$ cat config.mk
export PLATFORM = ihp-sg13g2
export DESIGN_NAME = tx_window_ctrl
export DESIGN_NICKNAME = d
export VERILOG_FILES = /design/src/rtl/tx_window_ctrl.sv
export SDC_FILE = /design/constraint.sdc
export NUM_CORES = 1
export LEC_CHECK = 0
export BUFFER_PORTS_ARGS = -buffer_cell sg13g2_buf_2
export CORE_MARGIN = 30
export CORE_UTILIZATION = 45
export CTS_BUF_LIST = sg13g2_buf_2
export DETAILED_ROUTE_END_ITERATION = 7
export HOLD_SLACK_MARGIN = 0.05
export PLACE_DENSITY = 0.68
export SYNTH_ARGS = -nofsm -noshare
export SYNTH_HDL_FRONTEND = slang
export SYNTH_SLANG_ARGS = --single-unit
$ cat constraint.sdc
create_clock -name clk -period 1.91 [get_ports clk]
set_input_delay 0.382 -clock clk [delete_from_list [all_inputs] [get_ports clk]]
set_output_delay 0.382 -clock clk [all_outputs]
set_load 0.03 [all_outputs]
$ cat src/rtl/tx_window_ctrl.sv
// Transmit-window controller: a synchronised start edge opens a tx_enable window
// of window_len prescaled ticks, with retrigger/periodic modes, hold-off and abort.
module tx_window_ctrl #(
   parameter int TICK_DIV      = 4800000,
   parameter int CNT_W         = 14,
   parameter int HOLDOFF_TICKS = 0,
   parameter int SYNC_STAGES   = 2
) (
   input  logic             clk,
   input  logic             reset,
   input  logic             start,
   input  logic             abort,
   input  logic [1:0]       mode,
   input  logic [CNT_W-1:0] window_len,
   output logic             tx_enable,
   output logic             busy,
   output logic [CNT_W-1:0] remaining,
   output logic             done
);

   localparam int PW = $clog2(TICK_DIV);
   localparam int HW = (HOLDOFF_TICKS > 1) ? $clog2(HOLDOFF_TICKS + 1) : 1;
   localparam logic [PW-1:0] PRE_MAX   = PW'(TICK_DIV - 1);
   localparam logic [HW-1:0] HOLD_INIT = HW'(HOLDOFF_TICKS);

   localparam logic [1:0] S_IDLE   = 2'd0;
   localparam logic [1:0] S_ACTIVE = 2'd1;
   localparam logic [1:0] S_HOLD   = 2'd2;

   localparam logic [1:0] M_RETRIG   = 2'b01;
   localparam logic [1:0] M_PERIODIC = 2'b10;

   logic [SYNC_STAGES-1:0] sync_q, fill_q;
   logic                   edge_q, armed_q, req_q;

   logic [1:0]       state_q, state_d;
   logic [CNT_W-1:0] cnt_q, cnt_d;
   logic [PW-1:0]    pre_q, pre_d;
   logic [HW-1:0]    hold_q, hold_d;
   logic [1:0]       mode_q, mode_d;
   logic             per_q, per_d;
   logic             done_d, tx_q, done_q;
   logic             tick_w, launch, close;

   // fill_q marks when the synchroniser output reflects a real sample of start;
   // armed_q then requires a low level first, so a start held across reset is ignored.
   always_ff @(posedge clk or negedge reset) begin
      if (!reset) begin
         sync_q  <= '0;
         fill_q  <= '0;
         edge_q  <= 1'b0;
         armed_q <= 1'b0;
         req_q   <= 1'b0;
      end else begin
         sync_q  <= {sync_q[SYNC_STAGES-2:0], start};
         fill_q  <= {fill_q[SYNC_STAGES-2:0], 1'b1};
         edge_q  <= sync_q[SYNC_STAGES-1];
         armed_q <= armed_q | (fill_q[SYNC_STAGES-1] & ~sync_q[SYNC_STAGES-1]);
         req_q   <= armed_q & sync_q[SYNC_STAGES-1] & ~edge_q;
      end
   end

   always_comb begin
      state_d = state_q;
      cnt_d   = cnt_q;
      pre_d   = pre_q;
      hold_d  = hold_q;
      mode_d  = mode_q;
      per_d   = per_q;
      done_d  = 1'b0;
      launch  = 1'b0;
      close   = 1'b0;
      tick_w  = (pre_q == PRE_MAX);

      case (state_q)
         S_IDLE: begin
            // per_q can only be set here when there is no hold-off: it is the
            // one-cycle gap between periodic windows.
            if (abort) per_d = 1'b0;
            else if (req_q || per_q) begin
               if (window_len != '0) launch = 1'b1;
               else                  per_d  = 1'b0;
            end
         end
         S_ACTIVE: begin
            pre_d = tick_w ? '0 : pre_q + 1'b1;
            if (abort) begin
               per_d = 1'b0;
               close = 1'b1;
            end else if (req_q && mode_q == M_RETRIG && window_len != '0) begin
               cnt_d = window_len;
               pre_d = '0;
            end else if (tick_w && cnt_q != '0) begin
               cnt_d = cnt_q - 1'b1;
               if (cnt_q == CNT_W'(1)) begin
                  done_d = 1'b1;
                  close  = 1'b1;
               end
            end
         end
         S_HOLD: begin
            pre_d = tick_w ? '0 : pre_q + 1'b1;
            if (abort) per_d = 1'b0;
            if (tick_w) begin
               hold_d = hold_q - 1'b1;
               if (hold_q == HW'(1)) begin
                  if (per_q && !abort && window_len != '0) launch = 1'b1;
                  else begin
                     state_d = S_IDLE;
                     per_d   = 1'b0;
                  end
               end
            end
         end
         default: state_d = S_IDLE;
      endcase

      if (close) begin
         pre_d = '0;
         if (HOLDOFF_TICKS == 0) state_d = S_IDLE;
         else begin
            state_d = S_HOLD;
            hold_d  = HOLD_INIT;
         end
      end
      if (launch) begin
         state_d = S_ACTIVE;
         cnt_d   = window_len;
         mode_d  = mode;
         pre_d   = '0;
         per_d   = (mode == M_PERIODIC);
      end
   end

   always_ff @(posedge clk or negedge reset) begin
      if (!reset) begin
         state_q <= S_IDLE;
         cnt_q   <= '0;
         pre_q   <= '0;
         hold_q  <= '0;
         mode_q  <= '0;
         per_q   <= 1'b0;
         tx_q    <= 1'b0;
         done_q  <= 1'b0;
      end else begin
         state_q <= state_d;
         cnt_q   <= cnt_d;
         pre_q   <= pre_d;
         hold_q  <= hold_d;
         mode_q  <= mode_d;
         per_q   <= per_d;
         tx_q    <= (state_d == S_ACTIVE);
         done_q  <= done_d;
      end
   end

   assign tx_enable = tx_q;
   assign done      = done_q;
   assign busy      = (state_q != S_IDLE);
   assign remaining = (state_q == S_ACTIVE) ? cnt_q : '0;

endmodule

==> impl_metrics.yaml, run 1 <==
clock_tree:
  clk_latency_ns: 0.27
  clkTransAtPathRegs_ns: 0.07
  cts_made_buffers: 9
  hold_buffers: 0
  clockBufferDepth: 2
  cts_root_buf: "buf_2"
  cts_tree: "done"
  post-cts-setup-buffers: 0
  clock-sinks: 51
  cts_resized: 0
  htreeDepth: 3
floorplan:
  die_height_um: 169
  fp.dieArea_mm2: 0.0287
  core_area_mm2: 0.0115
  initial_core_util: 0.468
  rows: 28
  n_tap_cell: 0
  die_w_um: 169
  boundaryPins: 37
timing:
  drv_fanout: 0
  hold_viol: 0
  hold-worst-slack_ns: 0.201
  rsz0062_at_grt: "no"
  period_share: 0.923
  tns_ns: 0
  fmax_mhz: 567
  setup_slack_ns: 0.147
  slew_headroom: 0.846
  skew_ns: 0.0101
  finalCriticalPeriod_ns: 1.76
  setup_violations: 0
  tightest_slew_ns: 0.386
  slew_viol_final: 0
power_and_ir_drop:
  leakage_nw: 369
  powerDensity_mw_per_mm2: 434
  ir_drop_mv: 4.31
  finalPower_mw: 2.58
flow_run:
  cap_violations: 0
synth:
  ys.warnings.count: 1
  ys_seq_area_frac: 0.463
  synth-seq-cells: 51
  synth_nets: 370
  synthCells: 350
  synth_cell_types: 32
  synth_ff_type: "dfrbpq_1"
  netlist_area_mm2: 0.00539
  syn_area_per_cell_um2: 15.4
run_status:
  status: "complete, no violations"
worst_setup_path:
  crit_buf_inv: 3
  path_class: "reg -> reg"
  required_ns: 2.07
  startpoint_type: "flop"
  crit_family: "simple AND/OR/NAND/NOR gates"
  endpoint_kind: "flop"
  slowest_delay_ns: 0.30
  crit_arrival_ns: 1.93
  critical_path_depth: 9
  cp_max_fo: 8
  r2r_cells: 9
  cp_slowest_cell: "nand4_1"
  path_cells: "and4_1 -> and4_1 -> nand4_1 -> buf_1 -> a21oi_2 -> buf_1 -> o21ai_1 -> a22oi_1 -> inv_1"
final_layout:
  multiInputGateArea_mm2: 0.00268
  drive_gt1_frac: 0.141
  regArea_mm2: 0.00250
  area_growth_pct: 10.2
  nNetsFinal: 436
  diodes: 0
  fillCellCount: 681
  finalNonFillerCells: 419
place:
  place_ws_ns: 0.00150
  gp_congestion: 0.508
  dp_cells: 405
  portBuffers: 36
  hpwl_um: 8450
route:
  drc: 0
  vias: 2727
  dr.pass1.iters: 5
  ant_nets: 0
  wirelength_um: 10700
  wl_per_cell_um: 25.6
  drtIter0Drc: 169
  viasPerCell: 6.51
worst_hold_path:
  min_delay_path_depth: 1
  hold_class: "in -> reg"
global_route:
  overflow: 0
  grt_max_degree: 9
  grtUsageTotal: 0.0512
  first_global_vias: 2774
  grt_pass1_wl_um: 17000
  antenna_found_initial: 0
## Yosys cell counts, drive strengths merged, types with 5 or more instances
| cell type | instances | share of area |
|---|---|---|
| a21o | 20 | 0.047 |
| o21ai | 31 | 0.052 |
| buf | 13 | 0.024 |
| and2 | 13 | 0.022 |
| inv | 14 | 0.014 |
| nor3 | 17 | 0.030 |
| xor2 | 8 | 0.022 |
| nor2 | 39 | 0.053 |
| nor2b | 6 | 0.010 |
| nand2b | 9 | 0.015 |
| a22oi | 6 | 0.012 |
| a21oi | 22 | 0.039 |
| or2 | 5 | 0.0084 |
| nand4 | 14 | 0.028 |
| dfrbpq | 51 | 0.46 |
| nand3 | 19 | 0.032 |
| and4 | 8 | 0.022 |
| nor4 | 13 | 0.032 |
| nand2 | 28 | 0.038 |
## logic make-up (layout without fill, tap and decap cells)
logic type,count (synthesis),count (layout),synth area share
flip-flops,51,51,0.463
other,1,1,0.00135
buffers and inverters,27,96,0.0377
AND/OR/NAND/NOR,177,177,0.305
multiplexers,3,3,0.0101
XOR/XNOR,12,12,0.0323
AO/OA/AOI/OAI,79,79,0.150
## path summary, 6_finish.rpt
check	from	to	slack (ns)
setup / recovery	pre_q[10]	cnt_q[3]	0.15
setup reg to reg	pre_q[10]	cnt_q[3]	0.15
min in group asynchronous	reset	pre_q[3]	0.36
hold reg to reg	fill_q[0]	fill_q[1]	0.21
hold / removal	start	sync_q[0]	0.20
max in group asynchronous	reset	fill_q[0]	1.07
## per-stage QoR
| stage | area, um2 | utilization |
|---|---|---|
| 2_1_floorplan | 5390 | - |
| 3_3_place_gp | 5840 | 0.506 |
| 3_5_place_dp | 5840 | 0.506 |
| 4_1_cts | 5940 | 0.515 |
| 5_1_grt | 5940 | 0.515 |
| 6_report | 5940 | 0.515 |
## registers in the layout, summed over array words and instances, names as in the netlist, 2 cells and up
name / flops
mode_q: 2
pre_q: 23
fill_q: 2
cnt_q: 14
sync_q: 2
## cell usage in the layout (no fill, tap or decap), types with 2 or more instances in the layout
cell type	instances
nor3_1	16
nand2b_1	9
nand3_1	19
o21ai_1	31
and3_1	3
xor2_1	8
inv_1	19
nor2b_1	6
xnor2_1	4
or2_1	5
a21o_1	20
nor2_1	38
dfrbpq_1	51
mux2_1	3
nor4_2	3
nand2_1	28
a22oi_1	6
and2_1	13
buf_1	26
nand4_1	14
buf_2	51
a21oi_2	2
nor4_1	10
and4_1	8
a21oi_1	20
## worst register-to-register path: stages (launching register included)
cell	delay (ns)
dfrbpq_1	0.24
and4_1	0.21
and4_1	0.22
nand4_1	0.30
buf_1	0.15
a21oi_2	0.12
buf_1	0.19
o21ai_1	0.09
a22oi_1	0.11
inv_1	0.04
## final cells by class
class	count	share of cell area
timing repair buffer	68	0.0958
inverter	14	0.0128
clock buffer	9	0.0137
clock inverter	5	0.00458
multi-input combinational	271	0.451
sequential	51	0.420
tie	1	0.00122
## power breakdown
part	total, mW	internal (mW)	switching [mW]
Combinational	0.458	0.174	0.284
Clock	0.323	0.102	0.221
Sequential	1.80	1.68	0.123
## per-layer routing
layer | GRT usage | up-vias | wire, um
Metal2 | 0.116 | 1264 | 5470
Metal1 | - | 1412 | -
Metal5 | 0 | - | 2
Metal3 | 0.0895 | 49 | 5020
Metal4 | 0.00141 | 2 | 216
(Power assumes the default switching activity.)
==> run 2: changes to the inputs <==
--- a/config.mk
+++ b/config.mk
@@ -12,6 +12,7 @@
 export DETAILED_ROUTE_END_ITERATION = 7
 export HOLD_SLACK_MARGIN = 0.05
 export PLACE_DENSITY = 0.68
+export RECOVER_POWER = 25
 export SYNTH_ARGS = -nofsm -noshare
 export SYNTH_HDL_FRONTEND = slang
 export SYNTH_SLANG_ARGS = --single-unit
==> impl_metrics.yaml, run 2 (same netlist as run 1, synthesis figures left out) <==
global_route:
  grt_max_degree: 9
  overflow: 0
  grt_pass1_wl_um: 17000
  first_global_vias: 2774
  grtUsageTotal: 0.0512
  antenna_found_initial: 0
route:
  wl_per_cell_um: 25.6
  viasPerCell: 6.52
  vias: 2731
  wirelength_um: 10700
  dr.pass1.iters: 5
  drc: 0
  drtIter0Drc: 169
  ant_nets: 0
power_and_ir_drop:
  p_int_mw: 1.95
  powerDensity_mw_per_mm2: 435
  finalPower_mw: 2.58
  p_sw_frac: 0.243
  p_switching_mw: 0.628
  pwr-share-comb: 0.177
  clockPowerShare: 0.125
  power_frac_seq: 0.697
  ir_drop_mv: 4.31
  leakage_nw: 369
final_layout:
  area_growth_pct: 10.2
  layout_common_cells: "dfrbpq_1, buf_2, nor2_1"
  nNetsFinal: 436
  regMostFlops: "pre_q"
  drive_gt1_frac: 0.138
  finalNonFillerCells: 419
  largest_reg_flops: 23
  top_regs: "pre_q x23, cnt_q x14"
  diodes: 0
  fin_util: 0.515
  final_common_cell: "dfrbpq_1"
timing:
  slew_headroom: 0.846
  tns_ns: 0
  rsz0062_at_grt: "no"
  period_share: 0.927
  drv_fanout: 0
  tightest_slew_ns: 0.386
  fmax_mhz: 565
  finalCriticalPeriod_ns: 1.77
  hold_viol: 0
  slew_viol_final: 0
  skew_ns: 0.0101
  setup_violations: 0
floorplan:
  core_area_mm2: 0.0115
  initial_core_util: 0.468
  die_w_um: 169
  fp.dieArea_mm2: 0.0287
  boundaryPins: 37
  n_tap_cell: 0
  rows: 28
  die_height_um: 169
worst_setup_path:
  crit_buf_inv: 3
  crit_family: "simple AND/OR/NAND/NOR gates"
  path_cells: "and4_1 -> and4_1 -> nand4_1 -> buf_1 -> a21oi_2 -> buf_1 -> o21ai_1 -> a22oi_1 -> inv_1"
  cp_slowest_cell: "nand4_1"
  path_class: "reg -> reg"
  r2r_cells: 9
  slowest_delay_ns: 0.30
  critical_path_depth: 9
  startpoint_type: "flop"
  cp_max_fo: 8
  required_ns: 2.07
  endpoint_kind: "flop"
  crit_arrival_ns: 1.93
clock_tree:
  cts_resized: 0
  clkTransAtPathRegs_ns: 0.07
  clock-sinks: 51
  hold_buffers: 0
  clockBufferDepth: 2
  htreeDepth: 3
  post-cts-setup-buffers: 0
  cts_root_buf: "buf_2"
  cts_tree: "done"
  clk_latency_ns: 0.27
  cts_made_buffers: 9
worst_hold_path:
  min_delay_path_depth: 1
  hold_class: "in -> reg"
place:
  gp_congestion: 0.508
  hpwl_um: 8450
  dp_cells: 405
  portBuffers: 36
flow_run:
  cap_violations: 0
run_status:
  status: "complete, no violations"
-- run 2: final timing paths --
check | from | endpoint | slack (ns)
worst max-delay path | pre_q[10] | cnt_q[3] | 0.14
worst min-delay path | start | sync_q[0] | 0.20
worst max register to register | pre_q[10] | cnt_q[3] | 0.14
worst min register to register | fill_q[0] | fill_q[1] | 0.21
max in group asynchronous | reset | fill_q[0] | 0.98
min in group asynchronous | reset | pre_q[3] | 0.46
-- run 2: per-stage QoR --
step / hold slack, ns / instance area, um2 / worst slack (ns)
after floorplan: 0.184 / 5390 / 0.310
after global placement: 0.185 / 5840 / 0.0965
after detailed placement: 0.191 / 5840 / 0.00150
after CTS: 0.182 / 5940 / 0.148
after global routing: 0.148 / 5940 / 0.00930
final: 0.201 / 5940 / 0.140
-- run 2: power groups by stage --
| stage | logic (mW) | clock network [mW] | registers (mW) |
|---|---|---|---|
| finish | 0.458 | 0.323 | 1.80 |
| global route | 0.512 | 0.370 | 1.82 |
| CTS | 0.461 | 0.338 | 1.80 |
| detailed placement | 0.459 | 0 | 1.83 |
| global placement | 0.448 | 0 | 1.83 |
| floorplan | 0.319 | 0 | 1.79 |
-- run 2: final cells by class --
class | count | area [um2]
fillers | 681 | 5590
multi-input cells | 271 | 2680
flip-flops and latches | 51 | 2500
repair buffers | 68 | 568
clock buffers | 9 | 81.6
inverters | 14 | 76.2
clock inverters | 5 | 27.2
tie cells | 1 | 7.26
-- run 2: metal layers --
metal,up-vias,global-route usage,wire [um]
Metal1,1412,-,-
Metal2,1264,0.116,5460
Metal3,53,0.0895,5030
Metal4,2,0.00141,226
Metal5,-,0,2
==> run 3: changes to the inputs <==
--- a/config.mk
+++ b/config.mk
@@ -7,11 +7,11 @@
 export LEC_CHECK = 0
 export BUFFER_PORTS_ARGS = -buffer_cell sg13g2_buf_2
 export CORE_MARGIN = 30
-export CORE_UTILIZATION = 45
+export CORE_UTILIZATION = 50
 export CTS_BUF_LIST = sg13g2_buf_2
 export DETAILED_ROUTE_END_ITERATION = 7
 export HOLD_SLACK_MARGIN = 0.05
-export PLACE_DENSITY = 0.68
+export PLACE_DENSITY = 0.74
 export RECOVER_POWER = 25
 export SYNTH_ARGS = -nofsm -noshare
 export SYNTH_HDL_FRONTEND = slang
==> impl_metrics.yaml, run 3 (same netlist as run 1, synthesis figures left out) <==
final_layout:
  fin_area_mm2: 0.00599
  diodes: 0
  regMostFlops: "pre_q"
  largest_reg_flops: 23
  fillCellCount: 599
  final_common_cell: "dfrbpq_1"
  nNetsFinal: 441
  drive_gt1_frac: 0.127
  area_growth_pct: 11.0
  top_regs: "pre_q x23, cnt_q x14"
  layout_common_cells: "dfrbpq_1, buf_2, nor2_1"
place:
  gp_congestion: 0.498
  portBuffers: 36
  place_area_mm2: 0.00588
  hpwl_um: 8380
timing:
  tns_ns: 0
  hold_viol: 0
  rsz0062_at_grt: "no"
  tightest_slew_ns: 0.367
  slew_headroom: 0.854
  setup_violations: 0
  finalCriticalPeriod_ns: 1.75
  skew_ns: 0.00651
  slew_viol_final: 0
  drv_fanout: 0
  period_share: 0.916
  fmax_mhz: 571
worst_setup_path:
  endpoint_kind: "output pin"
  required_ns: 1.53
  r2r_cells: 8
  cp_max_fo: 7
  path_class: "reg -> out"
  crit_arrival_ns: 1.37
  r2r_slack_ns: 0.18
  rr_startpoint: "pre_q[17]"
  worst_r2r_endpoint: "cnt_q[9]"
  startpoint_type: "flop"
route:
  viasPerCell: 6.46
  dr.pass1.iters: 4
  vias: 2741
  ant_nets: 0
  drc: 0
  wirelength_um: 10500
  wl_per_cell_um: 24.8
  drtIter0Drc: 190
floorplan:
  die_w_um: 164
  die_height_um: 164
  boundaryPins: 37
  core_area_mm2: 0.0105
  initial_core_util: 0.512
  n_tap_cell: 0
  fp.dieArea_mm2: 0.0268
  rows: 27
power_and_ir_drop:
  p_switching_mw: 0.627
  powerDensity_mw_per_mm2: 432
  power_frac_seq: 0.698
  clockPowerShare: 0.123
  p_int_mw: 1.96
  ir_drop_mv: 4.59
  pwr-share-comb: 0.179
  p_sw_frac: 0.243
  leakage_nw: 305
global_route:
  grtUsageTotal: 0.0537
  overflow: 0
  grt_pass1_wl_um: 16600
  metal2_usage: 0.134
  top_usage_layer: "Metal2"
  first_global_vias: 2679
  use_metal3: 0.0862
  grt_use_metal4: 0
  antenna_found_initial: 0
  grt_max_degree: 9
worst_hold_path:
  min_from: "start"
  hold_class: "in -> reg"
  hold_end: "sync_q[0]"
  min_delay_path_depth: 1
clock_tree:
  htreeDepth: 3
  hold_buffers: 0
  cts_resized: 0
  cts_made_buffers: 9
  clk_latency_ns: 0.26
  clockBufferDepth: 2
  cts_root_buf: "buf_2"
  post-cts-setup-buffers: 0
  clkTransAtPathRegs_ns: 0.08
  cts_tree: "done"
  clock-sinks: 51
run_status:
  status: "complete, no violations"
flow_run:
  cap_violations: 0
-- run 3: changes by cell type in the layout (fill, tap and decap cells not counted), sizes merged --
cell / delta
buf: +5
-- run 3: layer usage --
layer | up-vias | wire (um)
Metal5 | - | 0
Metal3 | 52 | 4840
Metal4 | 0 | 217
Metal1 | 1425 | -
Metal2 | 1264 | 5450
-- run 3: worst max-delay path by stage --
stage	start	end	slack [ns]	depth (start not counted)
5_1_grt	pre_q[17]	cnt_q[9]	0.04	8
6_report	tx_enable	remaining[0]	0.16	5
3_5_place_dp	window_len[1]	pre_q[18]	0.05	9
3_3_place_gp	window_len[10]	pre_q[16]	0.09	9
2_1_floorplan	window_len[5]	pre_q[15]	0.31	8
4_1_cts	tx_enable	remaining[0]	0.13	5
-- run 3: critical path, stage by stage (launching register included) --
cell and delay, ns:
dfrbpq_1 0.29, nor2b_1 0.24, buf_1 0.22, buf_1 0.14, and2_1 0.10, buf_2 0.11
-- run 3: final cells by class --
cell class / instances / area, um2 / area share
clock buffer: 9 / 81.6 / 0.0136
clock inverter: 5 / 27.2 / 0.00455
inverter: 14 / 76.2 / 0.0127
multi-input combinational: 271 / 2680 / 0.448
sequential: 51 / 2500 / 0.417
tie: 1 / 7.26 / 0.00121
timing repair buffer: 73 / 611 / 0.102
-- run 3: stage by stage --
step | total power, mW | worst slack, ns | hold slack [ns] | cells | util
floorplan | 2.11 | 0.310 | 0.184 | 350 | -
global placement | 2.28 | 0.0893 | 0.184 | 410 | 0.558
detailed placement | 2.29 | 0.0488 | 0.186 | 410 | 0.558
CTS | 2.60 | 0.128 | 0.182 | 424 | 0.568
global route | 2.70 | 0.0379 | 0.150 | 424 | 0.568
finish | 2.58 | 0.160 | 0.202 | 424 | 0.568
-- run 3: power by group through the flow --
| stage | sequential, mW | clock (mW) | combinational (mW) |
|---|---|---|---|
| 2_1_floorplan | 1.79 | 0 | 0.319 |
| 3_3_place_gp | 1.83 | 0 | 0.449 |
| 3_5_place_dp | 1.83 | 0 | 0.461 |
| 4_1_cts | 1.80 | 0.336 | 0.464 |
| 5_1_grt | 1.82 | 0.368 | 0.513 |
| 6_report | 1.80 | 0.319 | 0.463 |
